### config.mk
export PLATFORM = asap7
export DESIGN_NAME = mem_port_arbiter
export DESIGN_NICKNAME = d
export VERILOG_FILES = /design/src/rtl/mem_port_arbiter.sv
export SDC_FILE = /design/constraint.sdc
export NUM_CORES = 1
export LEC_CHECK = 0
export BUFFER_PORTS_ARGS = -buffer_cell BUFx4_ASAP7_75t_R
export CORE_MARGIN = 2
export CORE_UTILIZATION = 46
export CORNER = TC
export CTS_CLUSTER_SIZE = 8
export DETAILED_ROUTE_END_ITERATION = 6
export PLACE_DENSITY = 0.77
export SLEW_MARGIN = 20
export SYNTH_ARGS = -nofsm -noshare
export SYNTH_HDL_FRONTEND = slang
export SYNTH_SLANG_ARGS = --single-unit
### constraint.sdc
# times in ps, capacitances in fF
create_clock -name Clock -period 320 [get_ports Clock]
set_input_delay 64 -clock Clock [delete_from_list [all_inputs] [get_ports Clock]]
set_output_delay 64 -clock Clock [all_outputs]
set_load 3 [all_outputs]
### src/rtl/mem_port_arbiter.sv
// Round-robin arbiter sharing one single-port RAM between a fetch port (A) and a load/store port (B).
// One transaction per three cycles: ACCESS/ERROR, DONE (ack), then back to IDLE.
module mem_port_arbiter #(
    parameter int unsigned ADDR_W    = 16,
    parameter int unsigned DATA_W    = 8,
    parameter int unsigned MEM_DEPTH = 256
) (
    input  logic              Clock,
    input  logic              Reset,
    input  logic              a_req,
    input  logic              a_wr,
    input  logic [ADDR_W-1:0] a_addr,
    input  logic [DATA_W-1:0] a_wdata,
    output logic              a_ack,
    output logic [DATA_W-1:0] a_rdata,
    output logic              a_err,
    input  logic              b_req,
    input  logic              b_wr,
    input  logic [ADDR_W-1:0] b_addr,
    input  logic [DATA_W-1:0] b_wdata,
    output logic              b_ack,
    output logic [DATA_W-1:0] b_rdata,
    output logic              b_err,
    output logic [ADDR_W-1:0] mem_address,
    output logic [DATA_W-1:0] mem_data,
    output logic              mem_wr,
    output logic              mem_cs,
    input  logic [DATA_W-1:0] mem_o,
    output logic              busy,
    output logic [15:0]       txn_count
);

    localparam int unsigned CNT_W = 16;
    localparam logic [ADDR_W:0] DEPTH_L = (ADDR_W+1)'(MEM_DEPTH);

    typedef enum logic [1:0] {
        IDLE   = 2'd0,
        ACCESS = 2'd1,
        ERROR  = 2'd2,
        DONE   = 2'd3
    } state_t;

    state_t state_q, state_d;

    // owner_b_q: current transaction belongs to B; last_b_q: B won the previous grant
    logic owner_b_q, owner_b_d;
    logic last_b_q, last_b_d;

    logic [ADDR_W-1:0] mem_address_d;
    logic [DATA_W-1:0] mem_data_d;
    logic              mem_wr_d;
    logic              mem_cs_d;
    logic              a_ack_d, b_ack_d;
    logic              a_err_d, b_err_d;
    logic [DATA_W-1:0] a_rdata_d, b_rdata_d;
    logic              busy_d;
    logic [CNT_W-1:0]  txn_count_d;

    // Winner selection: B wins when alone, or on a tie when A had the last grant
    logic              sel_b_c;
    logic [ADDR_W-1:0] sel_addr_c;
    logic [DATA_W-1:0] sel_wdata_c;
    logic              sel_wr_c;
    logic              sel_in_range_c;

    assign sel_b_c        = b_req && (!a_req || !last_b_q);
    assign sel_addr_c     = sel_b_c ? b_addr  : a_addr;
    assign sel_wdata_c    = sel_b_c ? b_wdata : a_wdata;
    assign sel_wr_c       = sel_b_c ? b_wr    : a_wr;
    assign sel_in_range_c = {1'b0, sel_addr_c} < DEPTH_L;

    // Next-state and next-output logic
    always_comb begin
        state_d       = state_q;
        owner_b_d     = owner_b_q;
        last_b_d      = last_b_q;
        mem_address_d = mem_address;
        mem_data_d    = mem_data;
        mem_wr_d      = mem_wr;
        mem_cs_d      = 1'b1;
        a_ack_d       = 1'b0;
        b_ack_d       = 1'b0;
        a_err_d       = 1'b0;
        b_err_d       = 1'b0;
        a_rdata_d     = a_rdata;
        b_rdata_d     = b_rdata;
        txn_count_d   = txn_count;

        case (state_q)
            IDLE: begin
                if (a_req || b_req) begin
                    owner_b_d     = sel_b_c;
                    last_b_d      = sel_b_c;
                    mem_address_d = sel_addr_c;
                    mem_data_d    = sel_wdata_c;
                    if (sel_in_range_c) begin
                        state_d  = ACCESS;
                        mem_wr_d = sel_wr_c;
                        mem_cs_d = 1'b0;
                    end else begin
                        state_d  = ERROR;
                        mem_wr_d = 1'b0;
                    end
                end
            end
            ACCESS: begin
                state_d  = DONE;
                mem_wr_d = 1'b0;
                if (owner_b_q) begin
                    b_ack_d = 1'b1;
                    if (!mem_wr) b_rdata_d = mem_o;
                end else begin
                    a_ack_d = 1'b1;
                    if (!mem_wr) a_rdata_d = mem_o;
                end
            end
            ERROR: begin
                state_d  = DONE;
                mem_wr_d = 1'b0;
                if (owner_b_q) begin
                    b_ack_d   = 1'b1;
                    b_err_d   = 1'b1;
                    b_rdata_d = '0;
                end else begin
                    a_ack_d   = 1'b1;
                    a_err_d   = 1'b1;
                    a_rdata_d = '0;
                end
            end
            DONE: begin
                state_d     = IDLE;
                txn_count_d = txn_count + CNT_W'(1);
            end
            default: state_d = IDLE;
        endcase

        busy_d = (state_d != IDLE);
    end

    // State and output registers
    always_ff @(posedge Clock) begin
        if (!Reset) begin
            state_q     <= IDLE;
            owner_b_q   <= 1'b0;
            last_b_q    <= 1'b1;
            mem_address <= '0;
            mem_data    <= '0;
            mem_wr      <= 1'b0;
            mem_cs      <= 1'b1;
            a_ack       <= 1'b0;
            b_ack       <= 1'b0;
            a_err       <= 1'b0;
            b_err       <= 1'b0;
            a_rdata     <= '0;
            b_rdata     <= '0;
            busy        <= 1'b0;
            txn_count   <= '0;
        end else begin
            state_q     <= state_d;
            owner_b_q   <= owner_b_d;
            last_b_q    <= last_b_d;
            mem_address <= mem_address_d;
            mem_data    <= mem_data_d;
            mem_wr      <= mem_wr_d;
            mem_cs      <= mem_cs_d;
            a_ack       <= a_ack_d;
            b_ack       <= b_ack_d;
            a_err       <= a_err_d;
            b_err       <= b_err_d;
            a_rdata     <= a_rdata_d;
            b_rdata     <= b_rdata_d;
            busy        <= busy_d;
            txn_count   <= txn_count_d;
        end
    end

endmodule
==> results_dict.tcl, run 1 <==
set metrics [dict create \
    ys_types 27 \
    start_kind "flop" \
    use_m3_pct 11.3 \
    cap_violations 0 \
    hold_violations 0 \
    tightest_slew_ps 95.6 \
    ir_drop_uv 5980 \
    dieArea_um2 196 \
    worstPathCellList "OR5x1 > OR4x2 > OR4x1 > OAI21x1 > AND3x2" \
    dr.pass1.iters 4 \
    htree_levels 3 \
    grt_pass1_wl_um 1670 \
    cts.sinks 67 \
    synth_seq_cells 67 \
    slew_viol_final 0 \
    fin_nets 567 \
    grt_usage_pct 6.55 \
    first_global_vias 3384 \
    synth.most_common_cell "INVx1" \
    core_um2 96.6 \
    io_buffers 124 \
    async_flop_share_pct 0 \
    initial_core_util_pct 47.7 \
    grt.busiest_layer "M2" \
    cp.required_ps 369 \
    wl_m4_um 170 \
    critPathMaxStageDelay_ps 69 \
    critPathLaunch "txn_count[0]" \
    max_slew_margin_pct 70.1 \
    p_per_area_nw_per_um2 17300 \
    die_h_um 14.0 \
    cts.hold.buffers_added 0 \
    drtIter0Drc 42 \
    syn_nets 443 \
    clock_path_buffers 2 \
    synth_top_flop_cell "DFFHQNx1" \
    crit_path_end "txn_count[13]" \
    cp_slowest_cell "DFFHQNx1" \
    clock_latency_ps 62 \
    fin_crit_ps 292 \
    seq_area_frac_synth_pct 42.4 \
    synth.avg_cell_area_um2 0.121 \
    rsz0062_at_grt "no" \
    area_growth_pct 35.1 \
    tns_ps 0 \
    wl_per_cell_um 1.83 \
    fin_util_pct 64.5 \
    drc_errors 0 \
    synth_area_leaders "DFFHQNx1, AND2x2, OA211x2" \
    grt_max_degree 39 \
    synth_cells 381 \
    via_per_inst 6.03 \
    grt_use_m4_pct 5.33 \
    grt_overflow 0 \
    cts_buffers 9 \
    leakagePower_nw 62.4 \
    synth.top_cell.area_share_pct 42.4 \
    synth_common_cells "INVx1, DFFHQNx1, AND2x2" \
    timing.rr.end "txn_count[13]" \
    max_freq_ghz 3.42 \
    m2_length_um 389 \
    end_kind "flop" \
    num_rows 36 \
    die_x_um 14.0 \
    rrSetupSlack_ps 28 \
    m2_usage_pct 12.7 \
    status "completed" \
    cts_tree "built" \
    hold_depth 3 \
    clk_pin_slew_ps 32 \
    reg2reg_from "txn_count[0]" \
    fin_crit_sh_pct 91.3 \
    critPathKind "reg -> reg" \
    drive_gt1_share_pct 52.5 \
    ios 125 \
    drt_wl_total_um 1060 \
    cts_resized 0 \
    clock_skew_ps 6.44 \
    setup_viol 0 \
    critPathArrivalTime_ps 342 \
    syn_area_um2 46.1 \
    yosysWarnings 1 \
    wl_m3_um 428 \
    ctsRootBufferMaster "BUFx2" \
    gp_congestion 0.536 \
    fillCellCount 533 \
    ff2ff_path_depth 5 \
    dp_hpwl_um 855 \
    hold-worst-slack_ps 31.4 \
    antennaDiodeCount 0 \
    hp-class "in -> reg" \
    synth_largest_area_cell "DFFHQNx1" \
    cts_setup_buffers 0 \
    timing.critical_path.fanout_max 7 \
    ant_nets 0 \
    vias 3503 \
]
## critical path: cells and delay by family (launching register included)
kind	cells	cell delay, ps
and+or+nand+nor	4	195
DFF	1	69
AOI/OAI and AO/OA	1	16
## worst min path at each step
stage                         start  endpoint
final                          a_wr    mem_wr
after CTS                      a_wr    mem_wr
after detailed placement  owner_b_q     a_ack
after global placement       mem_wr    mem_wr
after global routing           a_wr    mem_wr
after floorplan           owner_b_q     a_ack
## power by group
part,internal [mW],switching [mW]
clock,0.120,0.0872
sequential,0.360,0.0262
combinational,0.248,0.232
## logic make-up after synthesis
| family | count (synthesis) | share of synthesized area [%] |
|---|---|---|
| and+or+nand+nor | 158 | 30.7 |
| buffers and inverters | 92 | 10.3 |
| DFF | 67 | 42.4 |
| AOI/OAI and AO/OA | 60 | 15.2 |
| xor gates and xnor gates | 4 | 1.46 |
## cell usage in the layout (no fill, tap or decap), types with 3 or more instances in the layout
cell,n
OAI21x1,5
OR4x1,11
OA211x2,40
OR3x1,30
BUFx4,124
OR2x2,4
OA21x2,3
NAND2x1,27
DFFHQNx1,67
AND2x2,63
BUFx3,10
BUFx2,10
AND3x1,16
AO21x1,7
INVx1,70
## flip-flops by register name (all words and copies together) (netlist names), 2 cells and up
register / flops
mem_address: 16
a_rdata: 8
txn_count: 16
mem_data: 8
b_rdata: 8
state_q: 2
## area by class of cell
cell class	count	area (µm²)	share of cell area (%)
well taps	72	2.10	3.37
inverters	70	3.06	4.92
clock buffers	14	2.01	3.23
multi-input cells	222	21.8	35.0
repair buffers	135	13.7	22.0
flip-flops and latches	67	19.5	31.4
clock inverters	1	0.0729	0.117
## per-layer routing
metal,share of wire (%),vias to the layer above
M7,0,-
M6,0,0
M5,6.7,2
M4,16,67
M3,40,215
M2,37,1739
M1,-,1480
## metrics by stage
step                setup slack (ps)  instance area (µm²)  instances  power [mW]
floorplan                       6.41                 46.1        381       0.735
global placement                29.8                 60.2        566       0.881
detailed placement              28.0                 60.2        566       0.883
CTS                             28.8                 62.3        581        1.08
global route                    21.5                 62.3        581        1.11
finish                          27.7                 62.3        581        1.07
(Power assumes the default switching activity.)
==> run 2, diff against run 1 <==
- ABC_AREA: not set -> 1
- CORE_UTILIZATION: 46 -> 47
- PLACE_DENSITY: 0.77 -> 0.78
==> run 2 against run 1 <==
Against the previous run:
- sequential cell count is the same
- non-clock buffer count down 4
- sequential power grew 5.9%
- clock skew fell by 0.72 ps
- die area rose by 2.1%
- global-route usage increased by 0.086 points
- critical path type unchanged
==> results_dict.tcl, run 2 <==
set metrics [dict create \
    pre_cts_slack_ps 38.3 \
    cts_tree "built" \
    synth_seq_cells 67 \
    rsz0062_at_grt "no" \
    cap_violations 0 \
    synth_common_cells "INVx1, NAND2x1, DFFHQNx1" \
    seq_area_frac_synth_pct 40.3 \
    ctsRootBufferMaster "BUFx2" \
    m2_length_um 390 \
    die_x_um 14.2 \
    dp_hpwl_um 868 \
    dieArea_um2 200 \
    cts_setup_buffers 0 \
    fin_ws_ps 46.4 \
    synth_top_flop_cell "DFFHQNx1" \
    cts.sinks 67 \
    wl_per_cell_um 1.71 \
    timing.critical_path.fanout_max 20 \
    async_flop_share_pct 0 \
    drc_errors 0 \
    slew_viol_final 0 \
    reg.largest.list "mem_address x16, txn_count x16" \
    clock_latency_ps 64 \
    drive_gt1_share_pct 36.3 \
    io_buffers 124 \
    num_rows 37 \
    cp.required_ps 371 \
    max_slew_margin_pct 60.8 \
    synth_cells 414 \
    tns_ps 0 \
    fin_crit_sh_pct 85.5 \
    grt_pass1_wl_um 1710 \
    clock_skew_ps 5.72 \
    syn_nets 476 \
    area_growth_pct 32.5 \
    leakagePower_nw 59.4 \
    synth.avg_cell_area_um2 0.117 \
    ios 125 \
    clock_path_buffers 2 \
    synth_largest_area_cell "DFFHQNx1" \
    synth.most_common_cell "INVx1" \
    tightest_slew_ps 125 \
    fillCellCount 578 \
    end_kind "flop" \
    yosysWarnings 1 \
    grt_max_degree 49 \
    drtIter0Drc 69 \
    fin_crit_ps 274 \
    gp_congestion 0.522 \
    synth_area_leaders "DFFHQNx1, NAND2x1, AO21x1" \
    final_common_cell "BUFx4" \
    mostFrequentLayoutCells "BUFx4, INVx1, NAND2x1" \
    ys_types 26 \
    cts_resized 0 \
    fin_nets 600 \
    antennaDiodeCount 0 \
    fin_util_pct 63.7 \
    ff2ff_path_depth 6 \
    status "completed" \
    initial_core_util_pct 48.1 \
    setup_viol 0 \
    htree_levels 3 \
    core_um2 101 \
    wl_m4_um 157 \
    via_per_inst 5.83 \
    ir_drop_uv 7650 \
    clk_pin_slew_ps 38 \
    vias 3600 \
    start_kind "flop" \
    p_per_area_nw_per_um2 18200 \
    hold_violations 0 \
    wl_m3_um 426 \
    cts_buffers 9 \
    cts.hold.buffers_added 0 \
    die_h_um 14.2 \
    critPathArrivalTime_ps 325 \
    critPathKind "reg -> reg" \
    grt_overflow 0 \
    grt_usage_pct 6.63 \
    max_freq_ghz 3.65 \
    synth.top_cell.area_share_pct 40.3 \
    ant_nets 0 \
    hold_depth 2 \
    hp-class "in -> reg" \
    syn_area_um2 48.5 \
    drt_wl_total_um 1060 \
    first_global_vias 3541 \
    dr.pass1.iters 4 \
]
## run 2: cell types whose count changed after synthesis, moves of 9 or more
| cell | previous run | this run |
|---|---|---|
| AND3x1 | 16 | 29 |
| AND2x2 | 63 | 5 |
| NOR2x1 | 1 | 16 |
| AO21x1 | 7 | 47 |
| AOI21x1 | 2 | 13 |
| OR3x1 | 30 | 4 |
| OR4x1 | 11 | 0 |
| OA21x2 | 3 | 12 |
| INVx1 | 70 | 87 |
| NAND2x1 | 27 | 74 |
| OA211x2 | 40 | 16 |
| BUFx2 | 20 | 6 |
## run 2: layer usage
metal | up-vias | share of wire (%) | global-route usage, %
M1 | 1532 | - | -
M2 | 1775 | 37 | 13.2
M3 | 220 | 40 | 11.2
M4 | 71 | 15 | 5.09
M5 | 2 | 7.7 | 3.59
M6 | 0 | 0 | 0
M7 | - | 0 | 0
## run 2: path summary, 6_finish.rpt
kind,start,endpoint,slack (ps)
worst max-delay path,state_q[0],mem_data[5],46
worst min-delay path,Reset,b_ack,23
worst max register to register,state_q[0],mem_data[5],46
worst min register to register,txn_count[6],txn_count[6],55
## run 2: logic make-up (layout without fill, tap and decap cells)
| family | Yosys count | after routing | share of synthesized area [%] |
|---|---|---|---|
| simple gates | 141 | 141 | 27.3 |
| buf+inv | 110 | 239 | 12.3 |
| compound gates | 95 | 95 | 19.8 |
| flops | 67 | 67 | 40.3 |
| xor+xnor | 1 | 1 | 0.331 |
## run 2: cell type report
class | count | area, µm² | share of cell area [%]
clock buffers | 12 | 1.74 | 2.70
multi-input cells | 237 | 23.0 | 35.8
inverters | 92 | 4.10 | 6.38
well taps | 74 | 2.16 | 3.36
repair buffers | 131 | 13.3 | 20.7
flip-flops and latches | 67 | 19.5 | 30.4
clock inverters | 4 | 0.408 | 0.635
## run 2: worst max-delay path: stages (launching register included)
cell and delay [ps]:
DFFHQNx1 80, NAND2x1 30, AO21x2 47, BUFx6f 36, AO21x1 21, AO21x1 17, AND3x1 24
## run 2: stage by stage
step	cells	total power, mW	hold WS (ps)	cell area [µm²]
after detailed placement	601	0.975	57.7	62.1
after floorplan	414	0.843	55.5	48.5
after CTS	617	1.18	19.5	64.3
final	617	1.17	23.1	64.3
after global routing	617	1.22	15.4	64.3
after global placement	601	0.971	57.2	62.1
## run 2: report_power, final
part,switching [mW],total [mW],internal [mW]
combinational,0.283,0.548,0.266
sequential,0.0462,0.410,0.364
clock,0.0998,0.211,0.111
total,0.429,1.17,0.741
